This design was run with modified .lib files in place of the original ASAP7 PDK's. Gate delays, capacitances and power were changed (see the excerpt below), so these are not the results of the original ASAP7. The PDK's .lef, .gds and wire RC files are unchanged.

`src/rtl/serial_comp_ctrl.sv`:
```
// rtl/serial_comp_ctrl.sv - word-serial complement sequencer, LSB first, one word in flight
// Optional feature macro: TWOS_COMP_EN (adds mode port and two's complement cell)
module serial_comp_ctrl #(
  parameter int WIDTH = 8
) (
  input  logic             clk,
  input  logic             rst,
  input  logic             in_valid,
  output logic             in_ready,
  input  logic [WIDTH-1:0] in_word,
`ifdef TWOS_COMP_EN
  input  logic             mode,
`endif
  output logic             out_valid,
  input  logic             out_ready,
  output logic [WIDTH-1:0] out_word,
  output logic             busy,
  output logic             ser_en,
  output logic             ser_bit
);

  localparam int CW = (WIDTH > 1) ? $clog2(WIDTH) : 1;

  typedef enum logic [1:0] {
    IDLE  = 2'd0,
    SHIFT = 2'd1,
    DONE  = 2'd2
  } state_t;

  state_t           state, state_nxt;
  logic [CW-1:0]    cnt;
  logic [WIDTH-1:0] operand;
  logic [WIDTH-1:0] result;
  logic             last_bit;
  logic             cell_bit;

  assign last_bit = (cnt == CW'(WIDTH - 1));

`ifdef TWOS_COMP_EN
  logic mode_q;
  logic seen_one;

  // Two's complement: pass bits through up to and including the first 1, invert after.
  always_comb begin
    cell_bit = ~operand[0];
    if (mode_q && !seen_one)
      cell_bit = operand[0];
  end

  always_ff @(posedge clk or negedge rst) begin
    if (!rst) begin
      mode_q   <= 1'b0;
      seen_one <= 1'b0;
    end else if (state == IDLE && in_valid) begin
      mode_q   <= mode;
      seen_one <= 1'b0;
    end else if (state == SHIFT) begin
      seen_one <= seen_one | operand[0];
    end
  end
`else
  assign cell_bit = ~operand[0];
`endif

  always_ff @(posedge clk or negedge rst) begin
    if (!rst)
      state <= IDLE;
    else
      state <= state_nxt;
  end

  always_comb begin
    state_nxt = state;
    in_ready  = 1'b0;
    out_valid = 1'b0;
    busy      = 1'b0;
    ser_en    = 1'b0;
    ser_bit   = 1'b0;
    case (state)
      IDLE: begin
        in_ready = 1'b1;
        if (in_valid)
          state_nxt = SHIFT;
      end
      SHIFT: begin
        busy    = 1'b1;
        ser_en  = 1'b1;
        ser_bit = operand[0];
        if (last_bit)
          state_nxt = DONE;
      end
      DONE: begin
        busy      = 1'b1;
        out_valid = 1'b1;
        if (out_ready)
          state_nxt = IDLE;
      end
      default: state_nxt = IDLE;
    endcase
  end

  // out_word is a separate register so the previous result stays visible while the next word shifts.
  always_ff @(posedge clk or negedge rst) begin
    if (!rst) begin
      cnt      <= '0;
      operand  <= '0;
      result   <= '0;
      out_word <= '0;
    end else begin
      case (state)
        IDLE: begin
          if (in_valid) begin
            operand <= in_word;
            cnt     <= '0;
          end
        end
        SHIFT: begin
          operand <= operand >> 1;
          result  <= {cell_bit, result[WIDTH-1:1]};
          cnt     <= cnt + CW'(1);
          if (last_bit)
            out_word <= {cell_bit, result[WIDTH-1:1]};
        end
        default: ;
      endcase
    end
  end

endmodule

```
`config.mk`:
```
export PLATFORM = asap7
export DESIGN_NAME = serial_comp_ctrl
export DESIGN_NICKNAME = d
export VERILOG_FILES = /design/src/rtl/serial_comp_ctrl.sv
export SDC_FILE = /design/constraint.sdc
export NUM_CORES = 1
export LEC_CHECK = 0
export BC_NLDM_LIB_FILES = /design/modified/asap7sc7p5t_AO_RVT_FF_nldm_211120.lib /design/modified/asap7sc7p5t_INVBUF_RVT_FF_nldm_220122.lib /design/modified/asap7sc7p5t_OA_RVT_FF_nldm_211120.lib /design/modified/asap7sc7p5t_SIMPLE_RVT_FF_nldm_211120.lib /design/modified/asap7sc7p5t_SEQ_RVT_FF_nldm_220123.lib
export CORE_ASPECT_RATIO = 1.75
export CORE_MARGIN = 0.5
export CORE_UTILIZATION = 55
export CORNER = BC
export DETAILED_ROUTE_END_ITERATION = 12
export DONT_BUFFER_PORTS = 1
export GPL_TIMING_DRIVEN = 0
export PLACE_DENSITY = 0.84
export SLEW_MARGIN = 20
export SYNTH_ARGS = -nofsm -noshare
export SYNTH_HDL_FRONTEND = slang
export SYNTH_SLANG_ARGS = --single-unit
```
`constraint.sdc`:
```
# times in ps, capacitances in fF
create_clock -name clk -period 340 [get_ports clk]
set_input_delay 17 -clock clk [delete_from_list [all_inputs] [get_ports clk]]
set_output_delay 17 -clock clk [all_outputs]
set_load 5 [all_outputs]
```
`asap7_excerpts/config.mk`:
```
# Excerpt of asap7/config.mk
# A value set with ?= is a default, which the design's own settings replace.
export DONT_USE_CELLS          = *x1p*_ASAP7* *xp*_ASAP7*
export DONT_USE_CELLS          += SDF* ICG*
export PLACE_DENSITY ?= 0.60
export MIN_ROUTING_LAYER       ?= M2
export MIN_CLK_ROUTING_LAYER   ?= M4
export MAX_ROUTING_LAYER       ?= M7
```
`asap7_excerpts/tech.lef`:
```
# Excerpt of asap7/lef/asap7_tech_1x_201209.lef
LAYER M2
  TYPE ROUTING ;
  DIRECTION HORIZONTAL ;
  WIDTH 0.018 ;
  PITCH 0.045 0.036 ;
END M2
LAYER M3
  TYPE ROUTING ;
  DIRECTION VERTICAL ;
  PITCH 0.036 ;
  WIDTH 0.018 ;
END M3
LAYER M4
  TYPE ROUTING ;
  DIRECTION HORIZONTAL ;
  PITCH 0.048 ;
  WIDTH 0.024 ;
END M4
LAYER M5
  TYPE ROUTING ;
  DIRECTION VERTICAL ;
  PITCH 0.048 ;
  WIDTH 0.024 ;
END M5
LAYER M6
  TYPE ROUTING ;
  DIRECTION HORIZONTAL ;
  PITCH 0.064 ;
  WIDTH 0.032 ;
END M6
LAYER M7
  TYPE ROUTING ;
  DIRECTION VERTICAL ;
  PITCH 0.064 ;
  WIDTH 0.032 ;
  TYPE ROUTING ;
  DIRECTION VERTICAL ;
END M7
# Excerpt of asap7/lef/asap7sc7p5t_28_R_1x_220121a.lef
SITE asap7sc7p5t
  CLASS CORE ;
  SIZE 0.054 BY 0.270 ;
END asap7sc7p5t
```
`asap7_excerpts/setRC.tcl`:
```
# Excerpt of asap7/setRC.tcl
# kohm/um and fF/um, for estimates until the routed wires are extracted.
set_layer_rc -layer M2 -resistance 4.62311E-02 -capacitance 1.84542E-01
set_layer_rc -layer M3 -resistance 3.63251E-02 -capacitance 1.53955E-01
set_layer_rc -layer M4 -resistance 2.03083E-02 -capacitance 1.89434E-01
set_layer_rc -layer M5 -resistance 1.93005E-02 -capacitance 1.71593E-01
set_layer_rc -layer M6 -resistance 1.18619E-02 -capacitance 1.76146E-01
set_layer_rc -layer M7 -resistance 1.25311E-02 -capacitance 1.47030E-01
set_wire_rc -signal -resistance 3.23151E-02 -capacitance 1.73323E-01
set_wire_rc -clock -resistance 5.13971E-02 -capacitance 1.44549E-01
```
`asap7_excerpts/modified/cells.lib`:
```
/* modified .lib: these are not the original PDK's values */
/* Excerpt of the modified library that the flow read. Cells: for some kinds of gate, the type with
   the most instances after synthesis of run 1. Some cells of the worst setup path after synthesis
   of run 1 are included. Some of that path's arcs have their delay table, with only the index
   points near the path's slews and loads. Further tables are examples, with their first few index
   points only. All files have the units and conditions of the first. Other cells, attributes and
   tables are omitted. */
/* /design/modified/asap7sc7p5t_AO_RVT_FF_nldm_211120.lib (modified) */
library (asap7sc7p5t_AO_RVT_FF_nldm_211120) {
  delay_model : table_lookup;
  capacitive_load_unit (1,ff);
  leakage_power_unit : "1pW";
  time_unit : "1ps";
  voltage_unit : "1V";
  nom_voltage : 0.77;
  lu_table_template (delay_template_7x7_x1) {
    variable_1 : input_net_transition;
    variable_2 : total_output_net_capacitance;
  }
  cell (AO21x1_ASAP7_75t_R) {
    area : 0.08748;
    leakage_power () {
      value : 91.0368;
    }
    pin (Y) {
      direction : output;
      function : "(A1 * A2) + (B)";
      timing () {
        related_pin : "A1";
        timing_sense : positive_unate;
        timing_type : combinational;
        cell_rise (delay_template_7x7_x1) {
          index_1 ("5, 10");
          index_2 ("0.72, 1.44");
          values ( \
            "8.61385, 10.2029", \
            "9.22719, 10.8188" \
          );
        }
      }
    }
    pin (A1) {
      direction : input;
      capacitance : 0.613808;
    }
    pin (A2) {
      direction : input;
      capacitance : 0.627831;
    }
    pin (B) {
      direction : input;
      capacitance : 0.628118;
    }
  }
}
/* /design/modified/asap7sc7p5t_INVBUF_RVT_FF_nldm_220122.lib (modified) */
library (asap7sc7p5t_INVBUF_RVT_FF_nldm_211120) {
  lu_table_template (delay_template_7x7_x1) {
    variable_1 : input_net_transition;
    variable_2 : total_output_net_capacitance;
  }
  cell (BUFx2_ASAP7_75t_R) {
    area : 0.0729;
    leakage_power () {
      value : 106.984;
    }
    pin (Y) {
      direction : output;
      function : "A";
    }
    pin (A) {
      direction : input;
      capacitance : 0.542419;
    }
  }
  cell (BUFx6f_ASAP7_75t_R) {
    area : 0.1458;
    pin (Y) {
      direction : output;
      function : "A";
      timing () {
        related_pin : "A";
        timing_sense : positive_unate;
        timing_type : combinational;
        cell_rise (delay_template_7x7_x1) {
          index_1 ("10, 20");
          index_2 ("5.76, 11.52, 23.04");
          values ( \
            "14.5898, 17.5309, 22.9778", \
            "17.1701, 20.1239, 25.6039" \
          );
        }
        cell_fall (delay_template_7x7_x1) {
          index_1 ("10, 20, 40");
          index_2 ("5.76, 11.52");
          values ( \
            "15.1339, 17.9225", \
            "18.2655, 21.003", \
            "22.8159, 25.6803" \
          );
        }
      }
    }
    pin (A) {
      direction : input;
      capacitance : 1.25317;
    }
  }
  cell (INVx1_ASAP7_75t_R) {
    area : 0.04374;
    leakage_power () {
      value : 29.0284;
    }
    pin (Y) {
      direction : output;
      function : "!A";
      timing () {
        related_pin : "A";
        timing_sense : negative_unate;
        timing_type : combinational;
        cell_rise (delay_template_7x7_x1) {
          index_1 ("5, 10");
          index_2 ("0.72, 1.44, 2.88");
          values ( \
            "4.11845, 5.68443, 8.75088", \
            "5.29046, 7.01793, 10.0706" \
          );
        }
      }
    }
    pin (A) {
      direction : input;
      capacitance : 0.711065;
    }
  }
}
/* /design/modified/asap7sc7p5t_OA_RVT_FF_nldm_211120.lib (modified) */
library (asap7sc7p5t_OA_RVT_FF_nldm_211120) {
  lu_table_template (delay_template_7x7_x1) {
    variable_1 : input_net_transition;
    variable_2 : total_output_net_capacitance;
  }
  power_lut_template (power_template_7x7_x1) {
    variable_1 : input_transition_time;
    variable_2 : total_output_net_capacitance;
  }
  cell (OA21x2_ASAP7_75t_R) {
    area : 0.10206;
    leakage_power () {
      value : 99.4501;
    }
    pin (Y) {
      direction : output;
      function : "(A1 * B) + (A2 * B)";
      timing () {
        related_pin : "A2";
        timing_sense : positive_unate;
        timing_type : combinational;
        cell_rise (delay_template_7x7_x1) {
          index_1 ("10, 20");
          index_2 ("1.44, 2.88");
          values ( \
            "16.2607, 18.749", \
            "18.9324, 21.4142" \
          );
        }
      }
      internal_power () {
        related_pin : "B";
        when : "(!A1 * A2)";
        rise_power (power_template_7x7_x1) {
          index_1 ("5, 10, 20");
          index_2 ("1.44, 2.88");
          values ( \
            "0.172458, 0.180439", \
            "0.167772, 0.175223", \
            "0.163994, 0.169326" \
          );
        }
      }
    }
    pin (A1) {
      direction : input;
      capacitance : 0.680193;
    }
    pin (A2) {
      direction : input;
      capacitance : 0.713339;
    }
    pin (B) {
      direction : input;
      capacitance : 0.699953;
    }
  }
}
/* /design/modified/asap7sc7p5t_SIMPLE_RVT_FF_nldm_211120.lib (modified) */
library (asap7sc7p5t_SIMPLE_RVT_FF_nldm_250407) {
  lu_table_template (delay_template_7x7) {
    variable_1 : input_net_transition;
    variable_2 : total_output_net_capacitance;
  }
  power_lut_template (power_template_7x7) {
    variable_1 : input_transition_time;
    variable_2 : total_output_net_capacitance;
  }
  cell (AND3x1_ASAP7_75t_R) {
    area : 0.08748;
    cell_leakage_power : 56.0996;
    leakage_power () {
      value : 56.0996;
    }
    pin (Y) {
      direction : output;
      function : "(A * B * C)";
      timing () {
        related_pin : "A";
        timing_sense : positive_unate;
        timing_type : combinational;
        cell_rise (delay_template_7x7) {
          index_1 ("5, 10");
          index_2 ("0.72, 1.44");
          values ( \
            "10.5827, 12.3027", \
            "11.4264, 13.1368" \
          );
        }
      }
      internal_power () {
        related_pin : "C";
        rise_power (power_template_7x7) {
          index_1 ("5, 10");
          index_2 ("0.72, 1.44");
          values ( \
            "0.199169, 0.204577", \
            "0.193296, 0.198646" \
          );
        }
      }
    }
    pin (A) {
      direction : input;
      capacitance : 0.522658;
    }
    pin (B) {
      direction : input;
      capacitance : 0.489958;
    }
    pin (C) {
      direction : input;
      capacitance : 0.516334;
    }
  }
  cell (NAND2x1_ASAP7_75t_R) {
    area : 0.08748;
    cell_leakage_power : 59.1485;
    leakage_power () {
      value : 59.1485;
    }
    pin (Y) {
      direction : output;
      function : "(!A) + (!B)";
      timing () {
        related_pin : "A";
        timing_sense : negative_unate;
        timing_type : combinational;
        cell_rise (delay_template_7x7) {
          index_1 ("5, 10, 20");
          index_2 ("0.72, 1.44");
          values ( \
            "7.36719, 9.26934", \
            "8.92428, 10.8378", \
            "11.6796, 13.9564" \
          );
        }
      }
    }
    pin (A) {
      direction : input;
      capacitance : 1.08977;
    }
    pin (B) {
      direction : input;
      capacitance : 1.09136;
    }
  }
  cell (NOR2x1_ASAP7_75t_R) {
    area : 0.08748;
    cell_leakage_power : 33.4872;
    leakage_power () {
      value : 33.4872;
    }
    pin (Y) {
      direction : output;
      function : "(!A * !B)";
    }
    pin (A) {
      direction : input;
      capacitance : 1.02407;
    }
    pin (B) {
      direction : input;
      capacitance : 1.03794;
    }
  }
  cell (NOR2x2_ASAP7_75t_R) {
    area : 0.1458;
    pin (Y) {
      direction : output;
      function : "(!A * !B)";
      timing () {
        related_pin : "B";
        timing_sense : negative_unate;
        timing_type : combinational;
        cell_rise (delay_template_7x7) {
          index_1 ("10, 20, 40");
          index_2 ("5.76, 11.52");
          values ( \
            "10.5892, 16.5155", \
            "13.0666, 19.0232", \
            "16.7006, 23.947" \
          );
        }
      }
    }
    pin (A) {
      direction : input;
      capacitance : 1.98181;
    }
    pin (B) {
      direction : input;
      capacitance : 2.09299;
    }
  }
  cell (OR2x2_ASAP7_75t_R) {
    area : 0.08748;
    cell_leakage_power : 132.431;
    leakage_power () {
      value : 132.431;
    }
    pin (Y) {
      direction : output;
      function : "(A) + (B)";
    }
    pin (A) {
      direction : input;
      capacitance : 0.447813;
    }
    pin (B) {
      direction : input;
      capacitance : 0.446193;
    }
  }
  cell (OR4x2_ASAP7_75t_R) {
    area : 0.11664;
    pin (Y) {
      direction : output;
      function : "(A) + (B) + (C) + (D)";
      timing () {
        related_pin : "B";
        timing_sense : positive_unate;
        timing_type : combinational;
        cell_fall (delay_template_7x7) {
          index_1 ("5, 10");
          index_2 ("2.88, 5.76, 11.52");
          values ( \
            "24.863, 28.7998, 35.2223", \
            "25.5772, 29.512, 35.9549" \
          );
        }
      }
    }
    pin (A) {
      direction : input;
      capacitance : 0.512423;
    }
    pin (B) {
      direction : input;
      capacitance : 0.478897;
    }
    pin (C) {
      direction : input;
      capacitance : 0.477113;
    }
    pin (D) {
      direction : input;
      capacitance : 0.491178;
    }
  }
  cell (TIEHIx1_ASAP7_75t_R) {
    area : 0.04374;
    cell_leakage_power : 0.916737;
    leakage_power () {
      value : 0.916737;
    }
    pin (H) {
      direction : output;
      function : "1";
    }
  }
}
/* /design/modified/asap7sc7p5t_SEQ_RVT_FF_nldm_220123.lib (modified) */
library (asap7sc7p5t_SEQ_RVT_FF_nldm_220123) {
  lu_table_template (delay_template_7x7) {
    variable_1 : input_net_transition;
    variable_2 : total_output_net_capacitance;
  }
  power_lut_template (passive_power_template_7x1) {
    variable_1 : input_transition_time;
  }
  cell (DFFASRHQNx1_ASAP7_75t_R) {
    area : 0.37908;
    leakage_power () {
      value : 177.324;
    }
    pin (QN) {
      direction : output;
      function : "IQN";
      timing () {
        related_pin : "CLK";
        timing_sense : non_unate;
        timing_type : rising_edge;
        cell_fall (delay_template_7x7) {
          index_1 ("5, 10");
          index_2 ("0.72, 1.44, 2.88");
          values ( \
            "23.3743, 25.882, 29.9242", \
            "24.3549, 26.8659, 30.9085" \
          );
        }
      }
    }
    pin (CLK) {
      direction : input;
      capacitance : 0.442774;
      internal_power () {
        when : "(!D * !RESETN * !SETN * !QN)";
        rise_power (passive_power_template_7x1) {
          index_1 ("5, 10");
          values ( \
            "0.237495, 0.234059" \
          );
        }
      }
    }
    pin (D) {
      direction : input;
      capacitance : 0.548618;
    }
    pin (RESETN) {
      direction : input;
      capacitance : 0.70656;
    }
    pin (SETN) {
      direction : input;
      capacitance : 1.02472;
    }
    ff (IQN,IQNN) {
      clear : "!SETN";
      clocked_on : "CLK";
      next_state : "!D";
      preset : "!RESETN";
    }
  }
}
```
The following results are with the modified .lib, not the original.
Word-level counts from Yosys, hierarchy flattened
Index checks and enable logic that the tools add are counted.
{"block": "word_totals", "output_inout_bits": 13, "wordCells": 32, "register_bits": 29, "inputBits": 12}
{"block": "op_classes", "n_eq_ne": 6, "reduce_logical": 6, "n_bitwise": 1, "mux": 13, "add_sub_neg": 1}
{"cell": "$pmux 8 s2", "count": 1}
{"cell": "$mux 8", "count": 1}
{"cell": "$mux 2", "count": 3}
{"cell": "$ne 2x2->1 const B", "count": 3}
{"cell": "$pmux 2 s3", "count": 1}
{"cell": "$pmux 3 s2", "count": 1}
{"cell": "$mux 1", "count": 5}
{"cell": "$reduce_and 2->1", "count": 2}
{"cell": "$add 3x1->3 const B", "count": 1}
{"cell": "$eq 3x3->1 const B", "count": 1}
{"cell": "$mux 3", "count": 1}
{"cell": "$reduce_and 3->1", "count": 1}
{"cell": "$eq 2x1->1 const B", "count": 1}
{"cell": "$eq 2x2->1 const B", "count": 1}
{"cell": "$logic_not 2->1", "count": 1}
{"cell": "$reduce_bool 2->1", "count": 1}
{"cell": "$reduce_or 2->1", "count": 1}
{"cell": "$not 1->1", "count": 1}

Longest topological paths before layout
Gate-level depths: netlist of run 1.
{"block": "logic_depth", "word_depth": 3, "depth_mapped": 6, "ltp_nobuf": 5}

Worst setup path after synthesis of run 1
No wires, ideal clock.
{"block": "synth_path", "path_kind": "register to register", "from": "reg state[0]", "to": "reg out_word[0]", "synth_period_minus_slack_ps": 121.0, "stages_incl_launch_ff": 6, "path_slack_ps": 219.0, "setup_time_ps": 9.4, "n_path_buf": 2, "t_required_ps": 330.6, "arrival_time_ps": 111.6, "cell_sequence": "DFFASRHQNx1 BUFx6f OR4x2 NOR2x2 BUFx6f OA21x2"}
{"block": "synth_between", "elab_chain_len": 2}
{"element": "start, declared", "line": "30", "source": "state_t state, state_nxt;"}
{"element": "start signal, assigned", "line": "69", "source": "state <= state_nxt;"}
{"element": "$eq 2x1->1", "line": "110", "source": "case (state)"}
{"element": "$reduce_and 2->1 (no line)"}
{"element": "end signal, assigned", "line": "122", "source": "out_word <= {cell_bit, result[WIDTH-1:1]};"}
{"element": "end, declared", "line": "16", "source": "output logic [WIDTH-1:0] out_word,"}
Every way passes these cells.
A chain may end at the register's enable or synchronous reset.

Worst setup path in the final report of run 1
{"block": "layout_path", "from": "reg state[0]", "to": "out busy"}
{"block": "layout_between", "elab_chain_len": 3, "elab_cells_between_ends": 4, "classes_between": "eq/ne (2); mux (1); reduce/logical (1)"}
{"element": "$eq 2x2->1 / $eq 2x1->1 (equally long branches)", "line": "79", "source": "case (state)"}
{"element": "$reduce_or 2->1 (no line) (*)"}
{"element": "$mux 1 (*)", "line": "79"}
{"element": "end, declared", "line": "17", "source": "output logic busy,"}
Mark *: on every way between the ends. The rest lies on a longest branch, timed or not.

The excerpt's cells in the synthesized netlist of run 1
{"cell_type": "DFFASRHQNx1", "count": 28, "area_um2": 10.614}
{"cell_type": "INVx1", "count": 22, "area_um2": 0.962}
{"cell_type": "AND3x1", "count": 16, "area_um2": 1.400}
{"cell_type": "OA21x2", "count": 15, "area_um2": 1.531}
{"cell_type": "AO21x1", "count": 11, "area_um2": 0.962}
{"cell_type": "NAND2x1", "count": 9, "area_um2": 0.787}
{"cell_type": "NOR2x1", "count": 7, "area_um2": 0.612}
{"cell_type": "BUFx2", "count": 5, "area_um2": 0.364}
{"cell_type": "BUFx6f", "count": 2, "area_um2": 0.292}
{"cell_type": "OR2x2", "count": 2, "area_um2": 0.175}
{"cell_type": "NOR2x2", "count": 1, "area_um2": 0.146}
{"cell_type": "OR4x2", "count": 1, "area_um2": 0.117}
{"cell_type": "TIEHIx1", "count": 1, "area_um2": 0.044}
{"cell_type": "other types (9)", "count": 19, "area_um2": 1.997}
{"cell_type": "total", "count": 139, "area_um2": 20.004}

Cell delays on the worst setup path before layout of run 1
No wires, ideal clock.
{"block": "synth_launch", "path_kind": "register to register", "launch_clock_arrival_ps": 0.0}
{"cell_type": "DFFASRHQNx1", "arc": "CLK -> QN", "edge_in_out": "rise -> fall", "input_transition_ps": 0.0, "load_fF": 1.25, "arc_delay_ps": 24.2}
{"cell_type": "BUFx6f", "arc": "A -> Y", "edge_in_out": "fall -> fall", "input_transition_ps": 11.4, "load_fF": 6.05, "arc_delay_ps": 15.7}
{"cell_type": "OR4x2", "arc": "B -> Y", "edge_in_out": "fall -> fall", "input_transition_ps": 8.7, "load_fF": 3.48, "arc_delay_ps": 26.2}
{"cell_type": "NOR2x2", "arc": "B -> Y", "edge_in_out": "fall -> rise", "input_transition_ps": 13.1, "load_fF": 6.70, "arc_delay_ps": 12.3}
{"cell_type": "BUFx6f", "arc": "A -> Y", "edge_in_out": "rise -> rise", "input_transition_ps": 18.8, "load_fF": 7.89, "arc_delay_ps": 18.0}
{"cell_type": "OA21x2", "arc": "A2 -> Y", "edge_in_out": "rise -> rise", "input_transition_ps": 11.6, "load_fF": 0.55, "arc_delay_ps": 15.2}
{"block": "synth_capture", "arrival_time_ps": 111.6, "t_required_ps": 330.6, "path_slack_ps": 219.0}

The following results are with the modified .lib, not the original.
==> flow_summary_export.csv, run 1 <==
group,metric,value,unit
layout,fillerInstances,187,
layout,drive_above_1_share,26.4,%
layout,antennaDiodeCount,0,
clock_network,clock-sinks,28,
worst_setup_path,cp.depth,4,
layout,final_cell_mix,"DFFASRHQNx1, TIEHIx1, INVx1",
placed_design,numPortBuffers,0,
global_route,globalRouteOverflowTotal,0,
layout,final_cells,240,
pwr,power_density,20600,nW/um^2
timing,rsz0062_at_grt,"no",
yosys,synth_top_cells_by_area,"DFFASRHQNx1, OA21x2, AND3x1",
placed_design,gp_congestion,0.496,
clock_network,clockRootBuffer,"BUFx2",
timing,fmax,5990,MHz
layout,multi_input_area,7.52,um^2
pwr,ir_drop,6.05,mV
pwr,leakagePower,10.9,nW
placed_design,place_inst,224,
status,status,"complete, but fails checks",
worst_setup_path,startpoint_type,"register",
job,maxCapViolCount,0,
timing,tightest_slew,83.0,ps
timing,hold_violations,1,
clock_network,cts.path.max_buffers,2,
floorplan,core_region_area,35.1,um^2
yosys,syn-cell-area,20.0,um^2
routing,drc,0,
worst_setup_path,cp_top_family,"buffers and inverters",
worst_setup_path,arrival,150,ps
worst_setup_path,r2r_cells,6,
routing,vias_per_cell,5.45,
yosys,yosys.area.top_type,"DFFASRHQNx1",
timing,holdWs,-0.166,ps
yosys,synth_top_area_share,53.1,%
worst_setup_path,slowest_stage,"DFFASRHQNx1",
clock_network,clk_pin_slew,29,ps
routing,first_pass_iters,3,
worst_setup_path,end_kind,"output pin",
timing,fin_crit_sh,49.1,%
floorplan,floorplan.initialDensity,57.0,%
yosys,synth_cell_types,22,
timing,setup_viol,0,
clock_network,numCtsBuffers,3,
yosys,yosys_warnings,1,
routing,drtAntennaViolNets,0,
layout,stdcell_area,24.0,um^2
worst_setup_path,slowest_delay,29,ps
placed_design,dp_worst_setup_slack,213,ps
timing,worst_clock_skew,3.49,ps
floorplan,die_area,49.9,um^2
timing,tns,0,ps
timing,slew_headroom,74.1,%
routing,num_vias,1308,
worst_setup_path,crit_path_frequent_cell,"NAND2x1",
clock_network,cts_tree,"done",
timing,finalWorstPathRequiredPeriod,167,ps
worst_setup_path,cp_cell_sequence,"BUFx6f, BUFx2, NAND2x1, NAND2x1",
global_route,grt_pass1_wl,559,um
layout,num-nets-final,196,
floorplan,die_h,8.98,um
global_route,grt_max_degree,29,
worst_setup_path,critPathKind,"reg2out",
timing,layout_setup_ws,173,ps
global_route,grt_pass1_vias,1335,
global_route,grt_util_all_layers,9.11,%
yosys,syn_inst,139,
routing,wl_per_cell,1.37,um
floorplan,die_width,5.56,um
layout,area_growth,20.2,%
worst_setup_path,required,323,ps
timing,maxSlewViolCount,0,
placed_design,hpwl,241,um
yosys,yosysSeqAreaShare,53.1,%
clock_network,clock_latency,36,ps
worst_setup_path,path_max_fanout,10,
floorplan,ioPinCount,25,
yosys,syn_avg_cell_area,0.144,um^2
routing,drt_iter0_drc,40,
placed_design,dpl_cell_area,22.9,um^2
worst_setup_path,critPathBufInv,2,
floorplan,fp-row-count,29,
pwr,fin_total_pwr,0.494,mW
status,violations,"hold timing",
yosys,ys_seq_elements,28,
layout,register_area,10.6,um^2
min_path,min_path_type,"in2async",
routing,drt-total-wl,328,um
clock_network,htreeDepth,1,
synth_stat cells, drive strengths merged:
cell / number
NOR2: 8
AOI21: 7
NAND2: 10
INV: 24
AO21: 11
AND3: 16
BUF: 8
OA21: 15
OR3: 1
TIEHI: 1
AO32: 1
OAI21: 3
DFFASRHQN: 28
AND2: 2
OR2: 2
OR4: 2
worst paths after layout:
kind | start | to | slack [ps]
min | rst | out_word[0] | -0.2
min in group clk | in_word[7] | operand[7] | 6
min reg2reg | result[1] | result[1] | 26
max reg2reg | state[0] | operand[7] | 206
max in group asynchronous | rst | result[5] | 324
max | state[0] | busy | 173
flip-flops by register name, summed over array words and instances, names as in the netlist:
name      cells
operand       8
state         2
out_word      8
result        7
cnt           3
report_power, final:
group	leakage [nW]	internal (mW)	total (mW)	switching (mW)
Sequential	3.09	0.143	0.184	0.0403
Combinational	7.65	0.0955	0.273	0.177
Clock	0.160	0.00669	0.0378	0.0311
cell type report:
cell class | count | share of cell area, %
Sequential cell | 28 | 44.1
Multi-Input combinational cell | 78 | 31.3
Tap cell | 58 | 7.03
Tie cell | 28 | 5.09
Inverter | 24 | 4.49
Timing Repair Buffer | 13 | 3.94
Buffer | 8 | 3.09
Clock buffer | 3 | 0.910
cell families after synthesis:
| group | synth area share, % |
|---|---|
| buf+inv | 9.11 |
| flops | 53.1 |
| other cells | 0.219 |
| simple gates | 18.7 |
| compound gates | 18.9 |
worst register-to-register path: cells and delay by family (launching register included):
| kind | cells | stage delay [ps] |
|---|---|---|
| flip-flops | 1 | 29 |
| AO/OA/AOI/OAI | 2 | 30 |
| buffers and inverters | 4 | 66 |
routing by layer:
metal,wire length [um],track usage (%)
M3,193,20.6
M4,23,1.92
M6,0,0
M7,0,0
M2,102,18.0
M5,9,3.39
per-stage QoR:
step	hold WS [ps]	util, %
5_1_grt	0.929	68.5
6_report	-0.166	68.5
3_5_place_dp	6.79	65.2
2_1_floorplan	6.18	-
4_1_cts	0.0387	67.5
3_3_place_gp	6.67	65.2
what timing repair did:
action,4_1_cts,5_1_grt
hold buffers,8,5
setup buffers,0,0
hold endpoints to repair,32,5
gates resized for setup,0,0
endpoints found under the setup margin,0,0
No activity file was read; power rests on OpenSTA's default activity.
==> inputs of run 2 (changes only) <==
Settings changed: PLACE_DENSITY 0.84 to 0.87.
Clock period 340 ps to 142 ps, I/O delays scaled along.
The following results are with the modified .lib, not the original.
==> run 2 against run 1 <==
The flow now finishes without violations. Via count is 2.8% higher. Sequential power is 140% higher. First-iteration DRC count is 20% lower. Worst setup slack worse by 170 ps. Critical path depth stayed put. Routed wire length is 7.9% higher. Design area is 4.1% higher. Die area stayed put. Power grew to 2.5 times the previous value. Clock-buffer cell count is 1 higher. Sequential share of layout area is 1.7 points lower. Largest cell class unchanged. Largest power group unchanged.
==> flow_summary_export.csv, run 2 (synthesis gave the netlist of run 1 again) <==
group,metric,value,unit
timing,rsz0062_at_grt,"no",
layout,fillerInstances,177,
worst_setup_path,path_max_fanout,10,
timing,hold_violations,0,
worst_setup_path,rr_startpoint,"state[0]",
floorplan,fp-row-count,29,
layout,top_regs,"operand: 8 flops, out_word: 8 flops, result: 7 flops",
clock_network,clock-sinks,28,
pwr,power_density,50000,nW/um^2
clock_network,cts_tree,"done",
placed_design,gp_congestion,0.486,
worst_setup_path,arrival,129,ps
layout,finish.utilization,71.3,%
timing,worst_clock_skew,3.24,ps
timing,setup_viol,0,
floorplan,floorplan.initialDensity,57.0,%
routing,drc,0,
timing,maxSlewViolCount,0,
layout,area_growth,25.1,%
clock_network,clockRootBuffer,"BUFx2",
pwr,leakagePower,12.1,nW
worst_setup_path,critPathKind,"reg2out",
timing,finalWorstPathRequiredPeriod,136,ps
routing,drtAntennaViolNets,0,
placed_design,numPortBuffers,0,
worst_setup_path,reg2reg_slack,7,ps
layout,final_cells,247,
routing,first_pass_iters,2,
global_route,grt_util_all_layers,9.66,%
floorplan,core_region_area,35.1,um^2
placed_design,hpwl,258,um
layout,drive_above_1_share,30.7,%
min_path,min_path_type,"in2async",
routing,num_vias,1344,
worst_setup_path,timing.rr.end,"out_word[2]",
global_route,grt_pass1_vias,1383,
timing,tightest_slew,80.6,ps
clock_network,clk_pin_slew,30,ps
routing,drt-total-wl,354,um
job,maxCapViolCount,0,
layout,final_cell_mix,"DFFASRHQNx1, TIEHIx1, BUFx2",
pwr,ir_drop,17.0,mV
placed_design,dpl_cell_area,22.9,um^2
worst_setup_path,r2r_cells,5,
layout,stdcell_area,25.0,um^2
global_route,grt_max_degree,29,
timing,fin_crit_sh,96.0,%
layout,antennaDiodeCount,0,
worst_setup_path,required,135,ps
worst_setup_path,startpoint_type,"register",
clock_network,numCtsBuffers,3,
floorplan,die_width,5.56,um
pwr,fin_total_pwr,1.25,mW
timing,fmax,7340,MHz
status,status,"complete, no violations",
global_route,globalRouteOverflowTotal,0,
routing,vias_per_cell,5.44,
floorplan,die_area,49.9,um^2
clock_network,clock_latency,37,ps
placed_design,dp_worst_setup_slack,14.1,ps
layout,num-nets-final,202,
floorplan,die_h,8.98,um
clock_network,cts.path.max_buffers,2,
global_route,grt_pass1_wl,586,um
placed_design,place_inst,224,
worst_setup_path,end_kind,"output pin",
floorplan,ioPinCount,25,
routing,wl_per_cell,1.43,um
timing,layout_setup_ws,5.72,ps
timing,slew_headroom,74.8,%
routing,drt_iter0_drc,32,
clock_network,htreeDepth,1,
[run 2: changes by cell type in the layout (fill, tap and decap cells not counted)]
cell,before,now
NAND2x1,9,7
BUFx12f,0,1
INVx1,22,21
BUFx2,21,23
BUFx8,0,1
NAND2x2,1,3
INVx3,0,1
BUFx3,1,4
[run 2: critical path, cell delays in order, from the launching register on]
cell,delay [ps]
DFFASRHQNx1,30
BUFx6f,17
INVx3,11
AND3x1,13
BUFx3,17
[run 2: where the power goes]
| part | switching, mW | internal [mW] | leakage (nW) | total [mW] |
|---|---|---|---|---|
| Sequential | 0.0967 | 0.343 | 3.09 | 0.440 |
| Clock | 0.0796 | 0.0334 | 0.348 | 0.113 |
| Combinational | 0.448 | 0.251 | 8.65 | 0.698 |
| Total | 0.624 | 0.628 | 12.1 | 1.25 |
[run 2: worst max path at each step]
stage / slack, ps / end / start / cells past startpoint
6_report: 6 / ser_bit / state[0] / 4
5_1_grt: 0.9 / ser_bit / state[0] / 4
4_1_cts: -0.5 / busy / state[0] / 4
3_5_place_dp: 14 / cnt[1] / state[0] / 6
3_3_place_gp: 15 / cnt[1] / state[0] / 6
2_1_floorplan: 21 / out_word[0] / state[0] / 5
[run 2: what timing repair did]
item | 4_1_cts | 5_1_grt
pin swaps | 1 | 1
gates resized for setup | 5 | 4
hold buffers | 15 | 2
hold endpoints to repair | 37 | 2
setup buffers | 1 | 1
endpoints found under the setup margin | 3 | 4
[run 2: metrics by stage]
stage | hold WS (ps) | setup TNS (ps)
5_1_grt | 0.232 | 0
6_report | 1.43 | 0
4_1_cts | 0.306 | -0.471
3_5_place_dp | -3.20 | 0
3_3_place_gp | -3.03 | 0
2_1_floorplan | -3.72 | 0
[run 2: metal layers]
| layer | global-route usage [%] | up-vias | wire (um) |
|---|---|---|---|
| M1 | - | 515 | - |
| M2 | 19.4 | 746 | 109 |
| M3 | 22.2 | 70 | 205 |
| M4 | 1.82 | 13 | 28 |
| M5 | 3.13 | 0 | 10 |
| M6 | 0 | 0 | 0 |
| M7 | 0 | - | 0 |
[run 2: cell type report]
cell class,instances,area (um^2),share of cell area (%)
tie cells,28,1.22,4.89
well taps,58,1.69,6.76
clock buffers,4,0.394,1.57
flip-flops and latches,28,10.6,42.4
plain buffers,8,0.948,3.79
inverters,24,1.11,4.43
repair buffers,19,1.41,5.65
multi-input cells,78,7.64,30.5
==> inputs of run 3 (changes only) <==
Settings changed: ABC_AREA set to 1.
The following results are with the modified .lib, not the original.
==> run 3 against run 2 <==
Flip-flop and latch count unchanged. First-iteration DRC count decreased by 25%. Critical path depth increased by 1. Worst hold slack got worse by 0.29 ps. Clock-buffer cell count unchanged. Critical endpoint is now busy. Clock power about the same. Design area increased by 16%.
==> flow_summary_export.csv, run 3 <==
group,metric,value,unit
global_route,busiest_layer,"M3",
worst_setup_path,arrival,133,ps
floorplan,die_width,5.78,um
pwr,ir_drop,15.8,mV
clock_network,clk_pin_slew,31,ps
routing,drc,0,
floorplan,die_h,9.36,um
job,maxCapViolCount,0,
worst_setup_path,path_max_fanout,5,
yosys,ys_seq_elements,28,
min_path,min_path_type,"in2async",
timing,maxSlewViolCount,0,
yosys,ys_async_sr_fraction,100,%
yosys,synth_top_cells_by_area,"DFFASRHQNx1, AOI21x1, INVx1",
floorplan,die_area,54.1,um^2
routing,wl_m4,26,um
floorplan,fp-row-count,30,
routing,wl_per_cell,1.42,um
yosys,yosysSeqAreaShare,48.3,%
worst_setup_path,critPathKind,"reg2out",
clock_network,clockRootBuffer,"BUFx2",
placed_design,gp_congestion,0.499,
yosys,synthFlopType,"DFFASRHQNx1",
timing,rsz0062_at_grt,"yes",
clock_network,clock-sinks,28,
clock_network,cts_tree,"done",
worst_setup_path,startpoint_type,"register",
timing,setup_viol,0,
global_route,grt_max_degree,29,
placed_design,hpwl,278,um
routing,first_pass_iters,2,
timing,finalWorstPathRequiredPeriod,140,ps
placed_design,place_inst,237,
yosys,yosys_warnings,1,
global_route,use_m2,20.2,%
global_route,grt_pass1_wl,694,um
placed_design,numPortBuffers,0,
yosys,syn-cell-area,22.0,um^2
clock_network,numCtsBuffers,3,
global_route,grt_pass1_vias,1496,
routing,vias_per_cell,5.51,
worst_setup_path,required,135,ps
yosys,synthTopCellsByCount,"AOI21x1, INVx1, DFFASRHQNx1, NOR2x1, AND3x1",
yosys,synth_most_common_cell,"AOI21x1",
timing,fin_crit_sh,98.3,%
floorplan,ioPinCount,25,
global_route,use_m4,2.17,%
routing,m3_length,238,um
pwr,fin_total_pwr,1.55,mW
clock_network,cts.path.max_buffers,2,
routing,drt_iter0_drc,24,
worst_setup_path,end_kind,"output pin",
yosys,syn_avg_cell_area,0.146,um^2
status,status,"complete, no violations",
global_route,globalRouteOverflowTotal,0,
worst_setup_path,slowest_stage,"DFFASRHQNx1",
clock_network,clock_latency,37,ps
layout,final_cells,285,
layout,layout_commonest_cell,"AOI21x1",
pwr,leakagePower,14.2,nW
layout,antennaDiodeCount,0,
timing,tightest_slew,81.8,ps
worst_setup_path,cp_top_family,"buffers and inverters",
timing,worst_clock_skew,3.14,ps
timing,fmax,7160,MHz
floorplan,floorplan.initialDensity,57.7,%
routing,drtAntennaViolNets,0,
layout,area_growth,31.9,%
routing,num_vias,1571,
timing,slew_headroom,74.5,%
yosys,yosys.area.top_type,"DFFASRHQNx1",
worst_setup_path,cp_cell_sequence,"BUFx6f, INVx5, NOR2x2, BUFx12f, OR2x6",
global_route,grt_util_all_layers,10.1,%
global_route,globalRoutem3Util,23.2,%
routing,drt-total-wl,405,um
timing,hold_violations,0,
layout,num-nets-final,238,
worst_setup_path,critPathBufInv,3,
layout,final_cell_mix,"AOI21x1, BUFx2, INVx1",
floorplan,core_region_area,38.1,um^2
layout,top_regs,"operand: 8 flops, out_word: 8 flops, result: 7 flops",
layout,drive_above_1_share,31.1,%
yosys,synth_top_area_share,48.3,%
yosys,synth_cell_types,20,
routing,wirelength_m2,126,um
worst_setup_path,slowest_delay,30,ps
yosys,syn_inst,150,
pwr,power_density,53500,nW/um^2
clock_network,htreeDepth,1,
run 3: cell count changes after synthesis, sizes merged, moves of 2 or more:
cell,delta
AND3,-8
OR4,-2
NOR2,+6
BUF,+2
AO21,-10
AOI21,+41
OA21,-15
OAI21,-3
INV,+8
NAND2,-10
run 3: worst reg2reg max path, stage delays in order (launching register included):
cell	delay, ps
DFFASRHQNx1	30
BUFx6f	15
INVx5	8
BUFx3	12
AOI21x1	5
BUFx6f	17
NOR2x1	10
AOI21x1	5
BUFx2	13
INVx1	4
BUFx2	12
run 3: worst paths after layout:
check                           start          end  slack [ps]  depth (start not counted)
setup / recovery             state[1]         busy           2                          5
hold reg to reg             result[1]  out_word[0]          27                          1
min in group clk           in_word[7]   operand[7]           4                          5
setup reg to reg             state[1]   operand[7]           4                         10
max in group asynchronous         rst   operand[3]         125                          2
hold / removal                    rst    result[5]           1                          2
run 3: power by group:
part | internal, mW | leakage, nW | switching [mW]
clock | 0.0334 | 0.348 | 0.0803
sequential | 0.365 | 3.12 | 0.106
combinational | 0.325 | 10.7 | 0.639
run 3: through the flow:
stage	util (%)	cell area, um^2	setup slack (ps)	setup TNS (ps)	hold slack, ps
floorplan	-	23.1	34.0	0	-3.72
global placement	65.4	24.9	27.0	0	-3.14
detailed placement	65.4	24.9	23.6	0	-3.07
CTS	75.0	28.5	0.215	0	1.76
global route	76.1	29.0	-1.47	-1.47	1.16
finish	76.1	29.0	2.35	0	1.14
run 3: final cells by class:
cell class              count  area, um^2
plain buffers              10        1.27
clock buffers               4       0.394
fillers                   178        9.10
inverters                  32        1.49
multi-input cells          79        8.88
flip-flops and latches     28        10.6
well taps                  60        1.75
tie cells                  28        1.22
repair buffers             44        3.34
run 3: routing by layer:
metal	share of wire [%]	vias to the layer above
M7	0	-
M5	3.5	2
M2	31	881
M4	6.4	17
M6	0	0
M3	59	81
M1	-	590
run 3: logic make-up (layout without fill, tap and decap cells):
kind of cell | count (synthesis) | count (layout) | synth area share, %
AO/OA/AOI/OAI | 51 | 51 | 27.2
buffers and inverters | 42 | 90 | 11.7
flip-flops | 28 | 28 | 48.3
AND/OR/NAND/NOR | 27 | 27 | 11.9
other | 1 | 28 | 0.199
XOR/XNOR | 1 | 1 | 0.730
run 3: what timing repair did:
item	CTS	global route
resized for setup	5	1
pin swaps	0	0
hold buffers	36	0
gates cloned	1	0
setup buffers	3	4
endpoints found under the hold margin	40	0
endpoints found under the setup margin	2	1
